$ cat src/rtl/cobalt_mult_pkg.sv
// cobalt_mult_pkg: shared defaults, stage record and latency limits for the multiply unit.
package cobalt_mult_pkg;
    localparam int MULT_DATA_W     = 32;
    localparam int MULT_TAG_W      = 6;
    localparam int MULT_STAGES     = 3;
    localparam int MULT_STAGES_MIN = 2;
    localparam int MULT_STAGES_MAX = 6;

    typedef struct packed {
        logic                   v;
        logic                   sgn;
        logic [MULT_TAG_W-1:0]  tag;
        logic [MULT_DATA_W-1:0] lo;
        logic [MULT_DATA_W-1:0] hi;
    } mult_stage_t;
endpackage

$ cat src/rtl/mult_pipe_stage.sv
// mult_pipe_stage: one valid+payload pipeline register with load-enable and flush.
module mult_pipe_stage #(
    parameter int W = 8
) (
    input  logic         clk,
    input  logic         reset_n,
    input  logic         load,
    input  logic         flush,
    input  logic         in_v,
    input  logic [W-1:0] in_data,
    output logic         out_v,
    output logic [W-1:0] out_data
);
    logic         v_d, v_q;
    logic [W-1:0] data_d, data_q;

    always_comb begin
        v_d    = !flush && (load ? in_v : v_q);
        data_d = load ? in_data : data_q;
    end

    always_ff @(posedge clk or negedge reset_n) begin
        if (!reset_n) begin
            v_q    <= 1'b0;
            data_q <= '0;
        end else begin
            v_q    <= v_d;
            data_q <= data_d;
        end
    end

    assign out_v    = v_q;
    assign out_data = data_q;
endmodule

$ cat src/rtl/mult_exec_unit.sv
// mult_exec_unit: pipelined signed/unsigned multiplier with CDB hold, back-pressure and flush.
// Define MULT_HILO_EN to also register the upper product half and expose multcdb_hi.
module mult_exec_unit
    import cobalt_mult_pkg::*;
#(
    parameter int DATA_W = MULT_DATA_W,
    parameter int TAG_W  = MULT_TAG_W,
    parameter int STAGES = MULT_STAGES
) (
    input  logic              clk,
    input  logic              reset_n,
    input  logic              issuemult_enable,
    output logic              issuemult_ready,
    input  logic              issuemult_signed,
    input  logic [DATA_W-1:0] issuemult_rsdata,
    input  logic [DATA_W-1:0] issuemult_rtdata,
    input  logic [TAG_W-1:0]  issuemult_rdtag,
    input  logic              flush,
    output logic              multcdb_valid,
    input  logic              multcdb_grant,
    output logic [DATA_W-1:0] multcdb_data,
`ifdef MULT_HILO_EN
    output logic [DATA_W-1:0] multcdb_hi,
`endif
    output logic [TAG_W-1:0]  multcdb_tag
);
    // Out-of-range depths are clamped to the supported latency window.
    localparam int NS = (STAGES < MULT_STAGES_MIN) ? MULT_STAGES_MIN :
                        (STAGES > MULT_STAGES_MAX) ? MULT_STAGES_MAX : STAGES;
`ifdef MULT_HILO_EN
    localparam int PW = 2 * DATA_W;
`else
    localparam int PW = DATA_W;
`endif
    localparam int SW = TAG_W + PW;
    localparam int IW = 1 + TAG_W + 2 * DATA_W;

    logic                v  [NS];
    logic                ld [NS];
    logic [SW-1:0]       sd [1:NS-1];
    logic [IW-1:0]       s0;
    logic                s0_sgn;
    logic [TAG_W-1:0]    s0_tag;
    logic [DATA_W-1:0]   s0_a, s0_b;
    logic [2*DATA_W-1:0] ext_a, ext_b;
    logic [PW-1:0]       prod;

    // A stage loads when empty or when its occupant moves on, so bubbles collapse.
    for (genvar k = 0; k < NS; k++) begin : g_ld
        if (k == NS - 1) begin : g_out
            assign ld[k] = !v[k] || multcdb_grant;
        end else begin : g_mid
            assign ld[k] = !v[k] || ld[k+1];
        end
    end

    mult_pipe_stage #(.W(IW)) u_s0 (
        .clk      (clk),
        .reset_n  (reset_n),
        .load     (ld[0]),
        .flush    (flush),
        .in_v     (issuemult_enable && !flush),
        .in_data  ({issuemult_signed, issuemult_rdtag, issuemult_rsdata, issuemult_rtdata}),
        .out_v    (v[0]),
        .out_data (s0)
    );

    assign {s0_sgn, s0_tag, s0_a, s0_b} = s0;
    assign ext_a = {{DATA_W{s0_sgn & s0_a[DATA_W-1]}}, s0_a};
    assign ext_b = {{DATA_W{s0_sgn & s0_b[DATA_W-1]}}, s0_b};
    assign prod  = PW'(ext_a * ext_b);

    for (genvar k = 1; k < NS; k++) begin : g_stage
        logic [SW-1:0] din;
        if (k == 1) begin : g_first
            assign din = {s0_tag, prod};
        end else begin : g_carry
            assign din = sd[k-1];
        end
        mult_pipe_stage #(.W(SW)) u_s (
            .clk      (clk),
            .reset_n  (reset_n),
            .load     (ld[k]),
            .flush    (flush),
            .in_v     (v[k-1]),
            .in_data  (din),
            .out_v    (v[k]),
            .out_data (sd[k])
        );
    end

    assign issuemult_ready = ld[0];
    assign multcdb_valid   = v[NS-1];
`ifdef MULT_HILO_EN
    assign {multcdb_tag, multcdb_hi, multcdb_data} = sd[NS-1];
`else
    assign {multcdb_tag, multcdb_data} = sd[NS-1];
`endif
endmodule

$ cat config.mk
export PLATFORM = asap7
export DESIGN_NAME = mult_exec_unit
export DESIGN_NICKNAME = d
export VERILOG_FILES = /design/src/rtl/cobalt_mult_pkg.sv /design/src/rtl/mult_pipe_stage.sv /design/src/rtl/mult_exec_unit.sv
export SDC_FILE = /design/constraint.sdc
export NUM_CORES = 1
export LEC_CHECK = 0
export ABC_CLOCK_PERIOD_IN_PS = 1505
export BUFFER_PORTS_ARGS = -buffer_cell BUFx2_ASAP7_75t_R
export CORE_UTILIZATION = 50
export CORNER = BC
export DETAILED_ROUTE_END_ITERATION = 8
export GPL_ROUTABILITY_DRIVEN = 0
export PLACE_DENSITY = 0.74
export REMOVE_ABC_BUFFERS = 1
export SYNTH_ARGS = -nofsm -noshare
export SYNTH_HDL_FRONTEND = slang
export SYNTH_SLANG_ARGS = --single-unit
$ cat constraint.sdc
# times in ps, capacitances in fF
create_clock -name clk -period 1505 [get_ports clk]
set_input_delay 0 -clock clk [delete_from_list [all_inputs] [get_ports clk]]
set_output_delay 0 -clock clk [all_outputs]
set_load 1 [all_outputs]
Yosys cells after proc, flatten, opt, wreduce, memory -nomap -nowiden
Index checks and enable logic that the tools add are counted.
{"block": "word_totals", "ff_bits": 150, "input_bits": 76, "out_inout_bits": 40, "wordCells": 23}
{"block": "op_classes", "multipliers": 1, "n_mux": 3, "bitwise_logic": 2, "n_reduce_logical": 11}
{"operator": "$mul A33 B33 Y32", "count": 1}
{"operator": "$logic_and A1 B1 Y1", "count": 4}
{"operator": "$logic_not A1 Y1", "count": 4}
{"operator": "$logic_or A1 B1 Y1", "count": 3}
{"operator": "$mux W1", "count": 3}
{"operator": "$and A1 B1 Y1", "count": 2}

Longest topological paths before layout
Gate-level depths: netlist (run 1).
{"block": "depth", "word_depth": 6, "depth_mapped": 31, "depth_no_buf": 25}

Hierarchy
Synthesis (run 1) repeated with hierarchy kept, for this count alone.
{"block": "unflattened", "cells_unflattened": 2861, "area_unflattened_um2": 328.444}
{"mod": "mult_exec_unit", "n_inst": 1, "cells_per_inst": 2218, "area_per_inst_um2": 232.026, "seq_area_each_um2": 0.000}
{"mod": "mult_pipe_stage (g_stage[1].u_s ...)", "n_inst": 2, "cells_per_inst": 168, "area_per_inst_um2": 25.413, "seq_area_each_um2": 14.784}
{"mod": "mult_pipe_stage (u_s0)", "n_inst": 1, "cells_per_inst": 307, "area_per_inst_um2": 45.592, "seq_area_each_um2": 27.294}

Least setup slack after synthesis (run 1)
No wires, ideal clock.
{"block": "synth_path", "path_type": "register to register", "start": "register u_s0.data_q[32] (netlist: u_s0.out_data[32])", "end": "register g_stage[1].u_s.data_q[31]", "setup_ps": 14.5, "t_arrival_ps": 757.0, "t_required_ps": 1490.5, "path_slack_ps": 733.4, "stages_incl_launch_ff": 28, "n_path_buf": 6, "synth_period_minus_slack_ps": 771.6, "cell_sequence": "DFFASRHQNx1 > BUFx6f > BUFx2 > BUFx2 > BUFx2 > BUFx2 > BUFx2 > NOR2x1 > FAx1 > INVx1 > FAx1 > XOR2x2 > FAx1 > XNOR2x2 > XOR2x2 > FAx1 > INVx1 > FAx1 > XOR2x2 > NAND2x1 > OR3x1 > AO211x2 > AND5x1 > AOI211x1 > AO211x2 > AND2x4 > AND5x1 > OR4x2"}
{"block": "synth_between", "elab_chain_cells": 1}
{"element": "start: declaration", "line_no": "mult_pipe_stage.sv:15", "rtl": "logic [W-1:0] data_d, data_q;"}
{"element": "start signal: assignment", "line_no": "mult_pipe_stage.sv:28", "rtl": "data_q <= data_d;"}
{"element": "$mul A33 B33 Y32", "line_no": "mult_exec_unit.sv:71", "rtl": "assign prod = PW'(ext_a * ext_b);"}
{"element": "end signal: assignment", "line_no": "mult_pipe_stage.sv:28"}
{"element": "end: declaration", "line_no": "mult_pipe_stage.sv:15"}
Every way passes these cells.
A chain may end at the register's enable or synchronous reset.

Worst setup path after layout (run 1)
{"block": "layout_path", "start": "register u_s0.data_q[6] (netlist: u_s0.out_data[6])", "end": "register g_stage[1].u_s.data_q[31]"}
The elaborated chain is that of the path after synthesis.

==> results of run 1 <==
repair_timing:
item                                   4_1_cts  5_1_grt
hold buffers                               371        1
setup buffers                                0        0
endpoints found under the hold margin      143        1
layer usage:
layer	GRT usage [%]	up-vias	wire [um]
M1	-	7991	-
M5	1.87	0	116
M4	2.24	106	710
M3	23.5	1295	3460
M6	0	0	0
M7	0	-	0
M2	25.3	13000	2210
area by class of cell:
cell class | count | share of cell area (%)
inverter | 713 | 8.41
tap | 236 | 1.86
clock inverter | 11 | 0.342
timing repair buffer | 510 | 10.1
clock buffer | 21 | 1.65
sequential | 149 | 15.2
tie | 149 | 1.76
multi-input combinational | 1775 | 60.6
cells in the mapped netlist, types with 4 or more instances:
cell type	count
OR4x1	15
MAJx2	35
AND3x1	17
FAx1	400
BUFx2	164
OA21x2	66
XNOR2x2	147
XOR2x2	79
AND2x2	38
NOR2x1	611
NOR3x1	5
NAND2x1	65
XNOR2x1	4
NAND3x1	4
DFFASRHQNx1	149
AO21x1	100
OA211x2	6
OR3x1	32
AOI21x1	18
AOI211x1	4
OAI21x1	13
INVx1	713
OR2x2	99
kinds of logic after synthesis:
| logic type | after synthesis |
|---|---|
| AO/OA/AOI/OAI | 217 |
| flip-flops | 149 |
| XOR/XNOR | 231 |
| adder cells (fa/ha/maj) | 435 |
| AND/OR/NAND/NOR | 892 |
| other | 1 |
| buffers and inverters | 881 |
stage by stage:
stage | hold WS (ps) | cells
floorplan | -16.9 | 2786
global placement | 10.3 | 3160
detailed placement | 10.3 | 3160
CTS | 0.641 | 3563
global route | 1.55 | 3564
finish | 2.62 | 3564
sequential cells by signal, summed over array words and instances, names as in the netlist:
register              cells
g_stage.u_s.out_v         2
u_s0.out_data            70
g_stage.u_s.out_data     76
u_s0.out_v                1
worst max-delay path: stages (launching register included):
cell and delay, ps:
DFFASRHQNx1 139, NOR2x1 36, FAx1 39, INVx1 16
FAx1 54, OR3x1 28, INVx1 10, FAx1 48
XNOR2x2 34, XOR2x2 26, FAx1 29, INVx1 12
FAx1 76, XOR2x2 42, NAND2x1 10, OR3x1 22
AO211x2 18, AND5x1 18, AOI211x1 30, AO211x2 37
AND2x4 15, AND5x1 30, OR4x2 14
final timing paths:
kind / to / startpoint / cells after the start / slack, ps
max in group asynchronous: u_s0.out_data[26]$_DFFE_PN0P_ / reset_n / 7 / 1422
max reg2reg: g_stage[1].u_s.out_data[31]$_DFFE_PN0P_ / u_s0.out_data[6]$_DFFE_PN0P_ / 22 / 693
min: u_s0.out_data[18]$_DFFE_PN0P_ / issuemult_rtdata[18] / 7 / 3
min reg2reg: g_stage[1].u_s.out_data[0]$_DFFE_PN0P_ / g_stage[1].u_s.out_data[0]$_DFFE_PN0P_ / 1 / 40
min in group asynchronous: g_stage[1].u_s.out_data[22]$_DFFE_PN0P_ / reset_n / 7 / 6
max: g_stage[1].u_s.out_data[31]$_DFFE_PN0P_ / u_s0.out_data[6]$_DFFE_PN0P_ / 22 / 693
cells in the final DEF, fill, tap and decap left out, types with 3 or more instances in the layout:
cell type	n
INVx1	713
NOR2x1	611
BUFx2	485
FAx1	400
DFFASRHQNx1	149
TIEHIx1	149
XNOR2x2	147
AO21x1	100
OR2x2	98
XOR2x2	79
OA21x2	66
NAND2x1	65
AND2x2	38
MAJx2	35
OR3x1	32
BUFx3	24
AOI21x1	18
AND3x1	17
BUFx16f	16
OR4x1	15
OAI21x1	13
OA211x2	6
NOR3x1	5
INVx5	5
XNOR2x1	4
NAND3x1	4
AOI211x1	4
BUFx8	3
INVx4	3
==> metrics.md, run 1 <==
| Metric | Value |
|---|---|
| Mapped Area | `325 um^2` |
| DRT antenna net count | `0` |
| First-pass GRT wire length | `10700 um` |
| Clock Tree Buf Depth | `2` |
| TritonRoute pass-1 iters | `4` |
| Final hold violations | `0` |
| Die area | `between 700 and 800 um^2` |
| CTS tree | `done` |
| Slew @ Worst Pin | `338 ps` |
| Period utilization | `54.0%` |
| Tmin final | `812 ps` |
| Fin nets | `3791` |
| Area after DPL | `around 340 um^2` |
| Detail Placement HPWL | `around 4600 um` |
| Outcome | `complete, but fails checks` |
| RSZ-0062 raised after global routing | `false` |
| CP Class | `reg -> reg` |
| Synth Flop Type | `DFFASRHQNx1` |
| Top-area cell type share of the netlist area | `roughly 25%` |
| Final Skew | `13.8 ps` |
| Post-synthesis simple-gate area fraction | `roughly a quarter` |
| Vias in the first global route | `approximately 22000` |
| Yosys top cell by area | `FAx1` |
| FP Rows | `94` |
| Post-synthesis sequential area ratio | `17.4%` |
| CP Capture Type | `flop` |
| Relative slew slack | `-5.74%` |
| Tightest Hold Check Type | `in -> reg` |
| All-Layer GR Usage | `10.9%` |
| Root Buffer | `BUFx8` |
| Cell area after layout | `about 370 um^2` |
| Fillers | `between 3000 and 4000` |
| Drt wl/cell | `1.82 um` |
| Syn Inst Count | `2806` |
| Largest family of logic cells by synthesized area | `adder cells` |
| Final Max Slew Viols | `33` |
| Ports | `116` |
| Core ar. | `646 um^2` |
| Sink Count | `149` |
| Vias per Instance | `6.27` |
| # setup viols final | `0` |
| Die height | `27.5 um` |
| Post-layout worst setup margin | `693 ps` |
| Multi-input combinational cell area | `approximately 220 um^2` |
| Util after Layout | `57.4%` |
| CTS H-tree depth | `4` |
| Synth top area cells | `FAx1 (25%), DFFASRHQNx1 (17%), NOR2x1 (16%)` |
| Final wirelength | `about 6500 um` |
| DP Worst Slack | `697 ps` |
| Largest net degree at the start of global routing | `just under 100` |
| Startpoint Class | `flop` |
| CP Max Fanout | `30` |
| Max-cap viol count | `0` |
| Xor/xnor share of the synthesized area | `between 10% and 20%` |
| Clock transition at path regs | `roughly 14 ps` |
| Asr flop ratio synth | `100%` |
| Ratio of cells with drive above 1 in the final layout | `30.6%` |
| CP required | `1550 ps` |
| Initial Util | `50.3%` |
| Syn Area/Cell | `0.116 um^2` |
| Die X | `27.5 um` |
| Failing checks | `slew limit` |
| Post-synthesis compound-gate area fraction | `6.82%` |
| # resized after CTS | `0` |
| Ant diodes | `0` |
| Yosys cell types | `38` |
| Number of remaining DRC errors | `0` |
| Synth-to-Final Area Change | `14.2%` |
| Synth warn | `1` |
| Port bufs | `114` |
| Fmax | `1230 MHz` |
| TNS Setup | `0 ps` |
| Detailed-route via count | `22400` |
| First-iteration detailed-routing DRC count | `559` |
| CTS Buf Count | `17` |
| Reg area | `56.5 um^2` |
| Post-synthesis adder-cell area fraction | `a little over a quarter` |
| Critical path arrival | `857 ps` |
| Synth Register Bits | `149` |
| Clock Latency Late Sink | `71 ps` |
| GRT overflow | `0` |
Power of run 1 is left out: the tool's default activity adds up to more than one toggle a clock period on the data nets, which glitch-free logic cannot reach.
==> run 2, diff against run 1 <==
Settings changed: ABC_CLOCK_PERIOD_IN_PS 1505 to 771.
Clock period 1505 ps to 771 ps, I/O delays scaled along.
==> metrics.md, run 2 (synthesis results as in run 1) <==
| Metric | Value |
|---|---|
| Outcome | `complete, but fails checks` |
| Failing checks | `hold timing` |
| Hold WS | `-3.72 ps` |
| Final Max Slew Viols | `0` |
| Critical path arrival | `795 ps` |
| Die area | `755 um^2` |
| # setup viols final | `0` |
| Tmin final | `753 ps` |
| Most frequent cells in the layout | `INVx1 (713), NOR2x1 (611), BUFx2 (559)` |
| Fin nets | `3944` |
| Area after DPL | `343 um^2` |
| Cells after DPL | `3230` |
| Initial Util | `50.3%` |
| GRT overflow | `0` |
| CTS Buf Count | `17` |
| Non-filler cells, final | `3717` |
| Root Buffer | `BUFx8` |
| Clock transition at path regs | `12 ps` |
| CTS H-tree depth | `4` |
| Die X | `27.5 um` |
| Most common cell after layout, fill and taps aside | `INVx1` |
| Number of remaining DRC errors | `0` |
| Max reg flops | `76` |
| CTS tree | `done` |
| Largest net degree at the start of global routing | `between 90 and 100` |
| Die height | `27.5 um` |
| Slew @ Worst Pin | `280 ps` |
| Period utilization | `between 90% and 100%` |
| First-pass GRT wire length | `11200 um` |
| Final wirelength | `between 6000 and 7000 um` |
| DRT antenna net count | `0` |
| Vias in the first global route | `22600` |
| Port bufs | `between 100 and 150` |
| Startpoint Class | `flop` |
| Fillers | `3228` |
| Sink Count | `149` |
| TritonRoute pass-1 iters | `4` |
| Clock Tree Buf Depth | `2` |
| # resized after CTS | `0` |
| Final hold violations | `7` |
| FP Rows | `94` |
| Detailed-route via count | `23300` |
| Drt wl/cell | `between 1.5 and 2 um` |
| CP Capture Type | `flop` |
| Fmax | `1330 MHz` |
| Ports | `116` |
| Final Skew | `32.2 ps` |
| Cell area after layout | `between 300 and 400 um^2` |
| Max-cap viol count | `0` |
| Relative slew slack | `between 10 and 15%` |
| All-Layer GR Usage | `11.5%` |
| Ant diodes | `0` |
| Synth-to-Final Area Change | `18.3%` |
| First-iteration detailed-routing DRC count | `606` |
| Clock Latency Late Sink | `87 ps` |
| RSZ-0062 raised after global routing | `false` |
| Vias per Instance | `6.27` |
| Tightest Hold Check Type | `in -> async` |
| Detail Placement HPWL | `5200 um` |
| TNS Setup | `0 ps` |
| Ratio of cells with drive above 1 in the final layout | `33.7%` |
| Core ar. | `646 um^2` |
| CP Class | `reg -> reg` |
| CP required | `between 800 and 900 ps` |
| CP Max Fanout | `8` |
-- run 2: what timing repair did --
action	in CTS	in global routing
setup buffers	0	11
setup endpoints to repair	0	3
endpoints found under the hold margin	144	21
hold buffers	423	21
-- run 2: worst max-delay path, cell delays in order (launching register included) --
cell and delay (ps):
DFFASRHQNx1 71, BUFx3 30, NOR2x1 14, FAx1 42, INVx1 15, FAx1 37
INVx1 15, FAx1 37, INVx1 14, FAx1 41, INVx1 14, FAx1 37
INVx1 13, FAx1 40, INVx1 14, FAx1 21, FAx1 25, XNOR2x2 33
OR3x1 25, AO21x1 21, AO21x1 19, OA211x2 30, OR3x1 30, NAND2x1 22
AND5x1 31, OR4x2 14
-- run 2: stage by stage --
step                util (%)  worst slack (ps)
floorplan                  -              2.27
global placement        53.2              37.5
detailed placement      53.2              27.7
CTS                     59.1              9.30
global route            59.5             0.127
finish                  59.5              18.3
-- run 2: worst paths after layout --
| path | start | endpoint | slack, ps | cells after the start |
|---|---|---|---|---|
| hold reg to reg | g_stage[1].u_s.out_data[0]$_DFFE_PN0P_ | g_stage[1].u_s.out_data[0]$_DFFE_PN0P_ | 40 | 1 |
| setup / recovery | u_s0.out_data[41]$_DFFE_PN0P_ | g_stage[1].u_s.out_data[31]$_DFFE_PN0P_ | 18 | 25 |
| max in group asynchronous | reset_n | g_stage[1].u_s.out_data[11]$_DFFE_PN0P_ | 689 | 6 |
| setup reg to reg | u_s0.out_data[41]$_DFFE_PN0P_ | g_stage[1].u_s.out_data[31]$_DFFE_PN0P_ | 18 | 25 |
| min in group clk | issuemult_rtdata[12] | u_s0.out_data[12]$_DFFE_PN0P_ | -2 | 8 |
| hold / removal | reset_n | g_stage[2].u_s.out_data[23]$_DFFE_PN0P_ | -4 | 6 |
-- run 2: area by class of cell --
class	instances	area (um^2)	share of cell area [%]
well taps	236	6.88	1.79
multi-input cells	1775	225	58.5
clock buffers	21	5.86	1.53
clock inverters	11	1.50	0.391
inverters	713	31.2	8.12
flip-flops and latches	149	56.5	14.7
tie cells	149	6.52	1.70
repair buffers	663	51.0	13.3
-- run 2: metal layers --
| layer | track usage, % | wire, um |
|---|---|---|
| M2 | 25.8 | 2260 |
| M5 | 2.10 | 156 |
| M7 | 0 | 0 |
| M3 | 25.6 | 3800 |
| M6 | 0 | 0 |
| M4 | 2.09 | 737 |
Power of run 2 is left out for the same reason.
==> run 3, diff against run 2 <==
Settings changed: PLACE_DENSITY 0.74 to 0.69.
==> metrics.md, run 3 (synthesis results as in run 1) <==
| Metric | Value |
|---|---|
| Fillers | `3247` |
| Critical-path cell list | `NOR2x1 > FAx1 > XNOR2x2 > FAx1 > INVx1 > FAx1 > INVx1 > FAx1 > INVx1 > FAx1 > INVx1 > FAx1 > INVx1 > FAx1 > XNOR2x2 > OR3x1 > AO21x1 > AO21x1 > OA211x2 > OR3x1 > NAND2x1 > AND5x1 > OR4x2` |
| Port bufs | `114` |
| Outcome | `finished, final reports clean` |
| Util after Layout | `60.3%` |
| Synth-to-Final Area Change | `19.8%` |
| Max reg flops | `76` |
| Drt wl/cell | `1.91 um` |
| Detail Placement HPWL | `5510 um` |
| CP Capture Type | `flop` |
| GRT overflow | `0` |
| FP Rows | `94` |
| RSZ-0062 raised after global routing | `false` |
| CP Max Fanout | `11` |
| Number of remaining DRC errors | `0` |
| Ratio of cells with drive above 1 in the final layout | `between 30% and 40%` |
| TNS Setup | `0 ps` |
| # setup viols final | `0` |
| Fin nets | `approximately 4000` |
| Startpoint Class | `flop` |
| Core ar. | `~650 um^2` |
| Final Max Slew Viols | `0` |
| Ports | `116` |
| CP Class | `reg -> reg` |
| Sink Count | `roughly 150` |
| Most frequent cells in the layout | `INVx1 (713), NOR2x1 (611), BUFx2 (598)` |
| Fmax | `1340 MHz` |
| Period utilization | `96.9%` |
| All-Layer GR Usage | `between 10% and 20%` |
| Detailed-route via count | `around 24000` |
| Die X | `about 27 um` |
| Delay-heaviest family, CP | `adder cells` |
| CP most frequent cell | `FAx1` |
| Vias per Instance | `6.28` |
| Slew @ Worst Pin | `240 ps` |
| CTS Buf Count | `17` |
| TritonRoute pass-1 iters | `4` |
| Critical-path top delay cell | `DFFASRHQNx1` |
| Relative slew slack | `25.0%` |
| First-iteration detailed-routing DRC count | `528` |
| Clock Latency Late Sink | `88 ps` |
| First-pass GRT wire length | `11400 um` |
| Final hold violations | `0` |
| CTS H-tree depth | `4` |
| Tmin final | `747 ps` |
| Die height | `between 20 and 30 um` |
| Clock Tree Buf Depth | `2` |
| Crit path buffers/inverters | `5` |
| Die area | `755 um^2` |
| CTS tree | `done` |
| Worst path max stage delay | `85 ps` |
| Max-cap viol count | `0` |
| Largest net degree at the start of global routing | `just under 90` |
| Vias in the first global route | `23000` |
| CP required | `816 ps` |
| Final wirelength | `7220 um` |
| Initial Util | `around 50%` |
| DRT antenna net count | `0` |
| Final Skew | `33.2 ps` |
| Hold WS | `0.223 ps` |
| Clock transition at path regs | `between 10 and 15 ps` |
| Most common cell after layout, fill and taps aside | `INVx1` |
| Root Buffer | `BUFx8` |
| Tightest Hold Check Type | `in -> async` |
| Critical path arrival | `792 ps` |
| Ant diodes | `0` |
==> run 3: path summary, 6_finish.rpt <==
path	start	to	slack (ps)	cells past startpoint
max in group asynchronous	reset_n	u_s0.out_data[67]$_DFFE_PN0P_	671	7
max reg2reg	u_s0.out_data[36]$_DFFE_PN0P_	g_stage[1].u_s.out_data[31]$_DFFE_PN0P_	24	23
min in group clk	issuemult_rtdata[30]	u_s0.out_data[30]$_DFFE_PN0P_	4	8
max	u_s0.out_data[36]$_DFFE_PN0P_	g_stage[1].u_s.out_data[31]$_DFFE_PN0P_	24	23
min	reset_n	u_s0.out_data[50]$_DFFE_PN0P_	0.2	7
min reg2reg	g_stage[1].u_s.out_data[0]$_DFFE_PN0P_	g_stage[1].u_s.out_data[0]$_DFFE_PN0P_	39	1
==> run 3: final cells by class <==
type | count | area [um^2] | area share, %
clock buffers | 18 | 5.54 | 1.42
clock inverters | 14 | 2.83 | 0.727
inverters | 713 | 31.2 | 8.02
multi-input cells | 1775 | 225 | 57.8
flip-flops and latches | 149 | 56.5 | 14.5
well taps | 236 | 6.88 | 1.77
tie cells | 149 | 6.52 | 1.68
repair buffers | 717 | 54.9 | 14.1
==> run 3: worst min-delay path: cells and delay by family <==
family / cells / cell delay [ps]
buf+inv: 7 / 102
==> run 3: timing repair <==
item | 4_1_cts | 5_1_grt
hold buffers | 377 | 108
hold endpoints to repair | 174 | 64
endpoints found under the setup margin | 0 | 4
gates resized for setup | 0 | 1
setup buffers | 0 | 14
==> run 3: through the flow <==
step                cells  setup slack [ps]  area (um^2)
CTS                  3649              31.3          380
detailed placement   3240              34.3          344
finish               3771              24.1          389
global placement     3240              45.2          344
floorplan            2786              2.27          319
global route         3771              2.36          389
==> run 3: routing by layer <==
metal,routed length [um],track usage (%)
M6,0,0
M5,159,1.87
M4,726,2.11
M3,3980,26.0
M2,2350,26.3
M7,0,0
Power of run 3 is left out for the same reason.
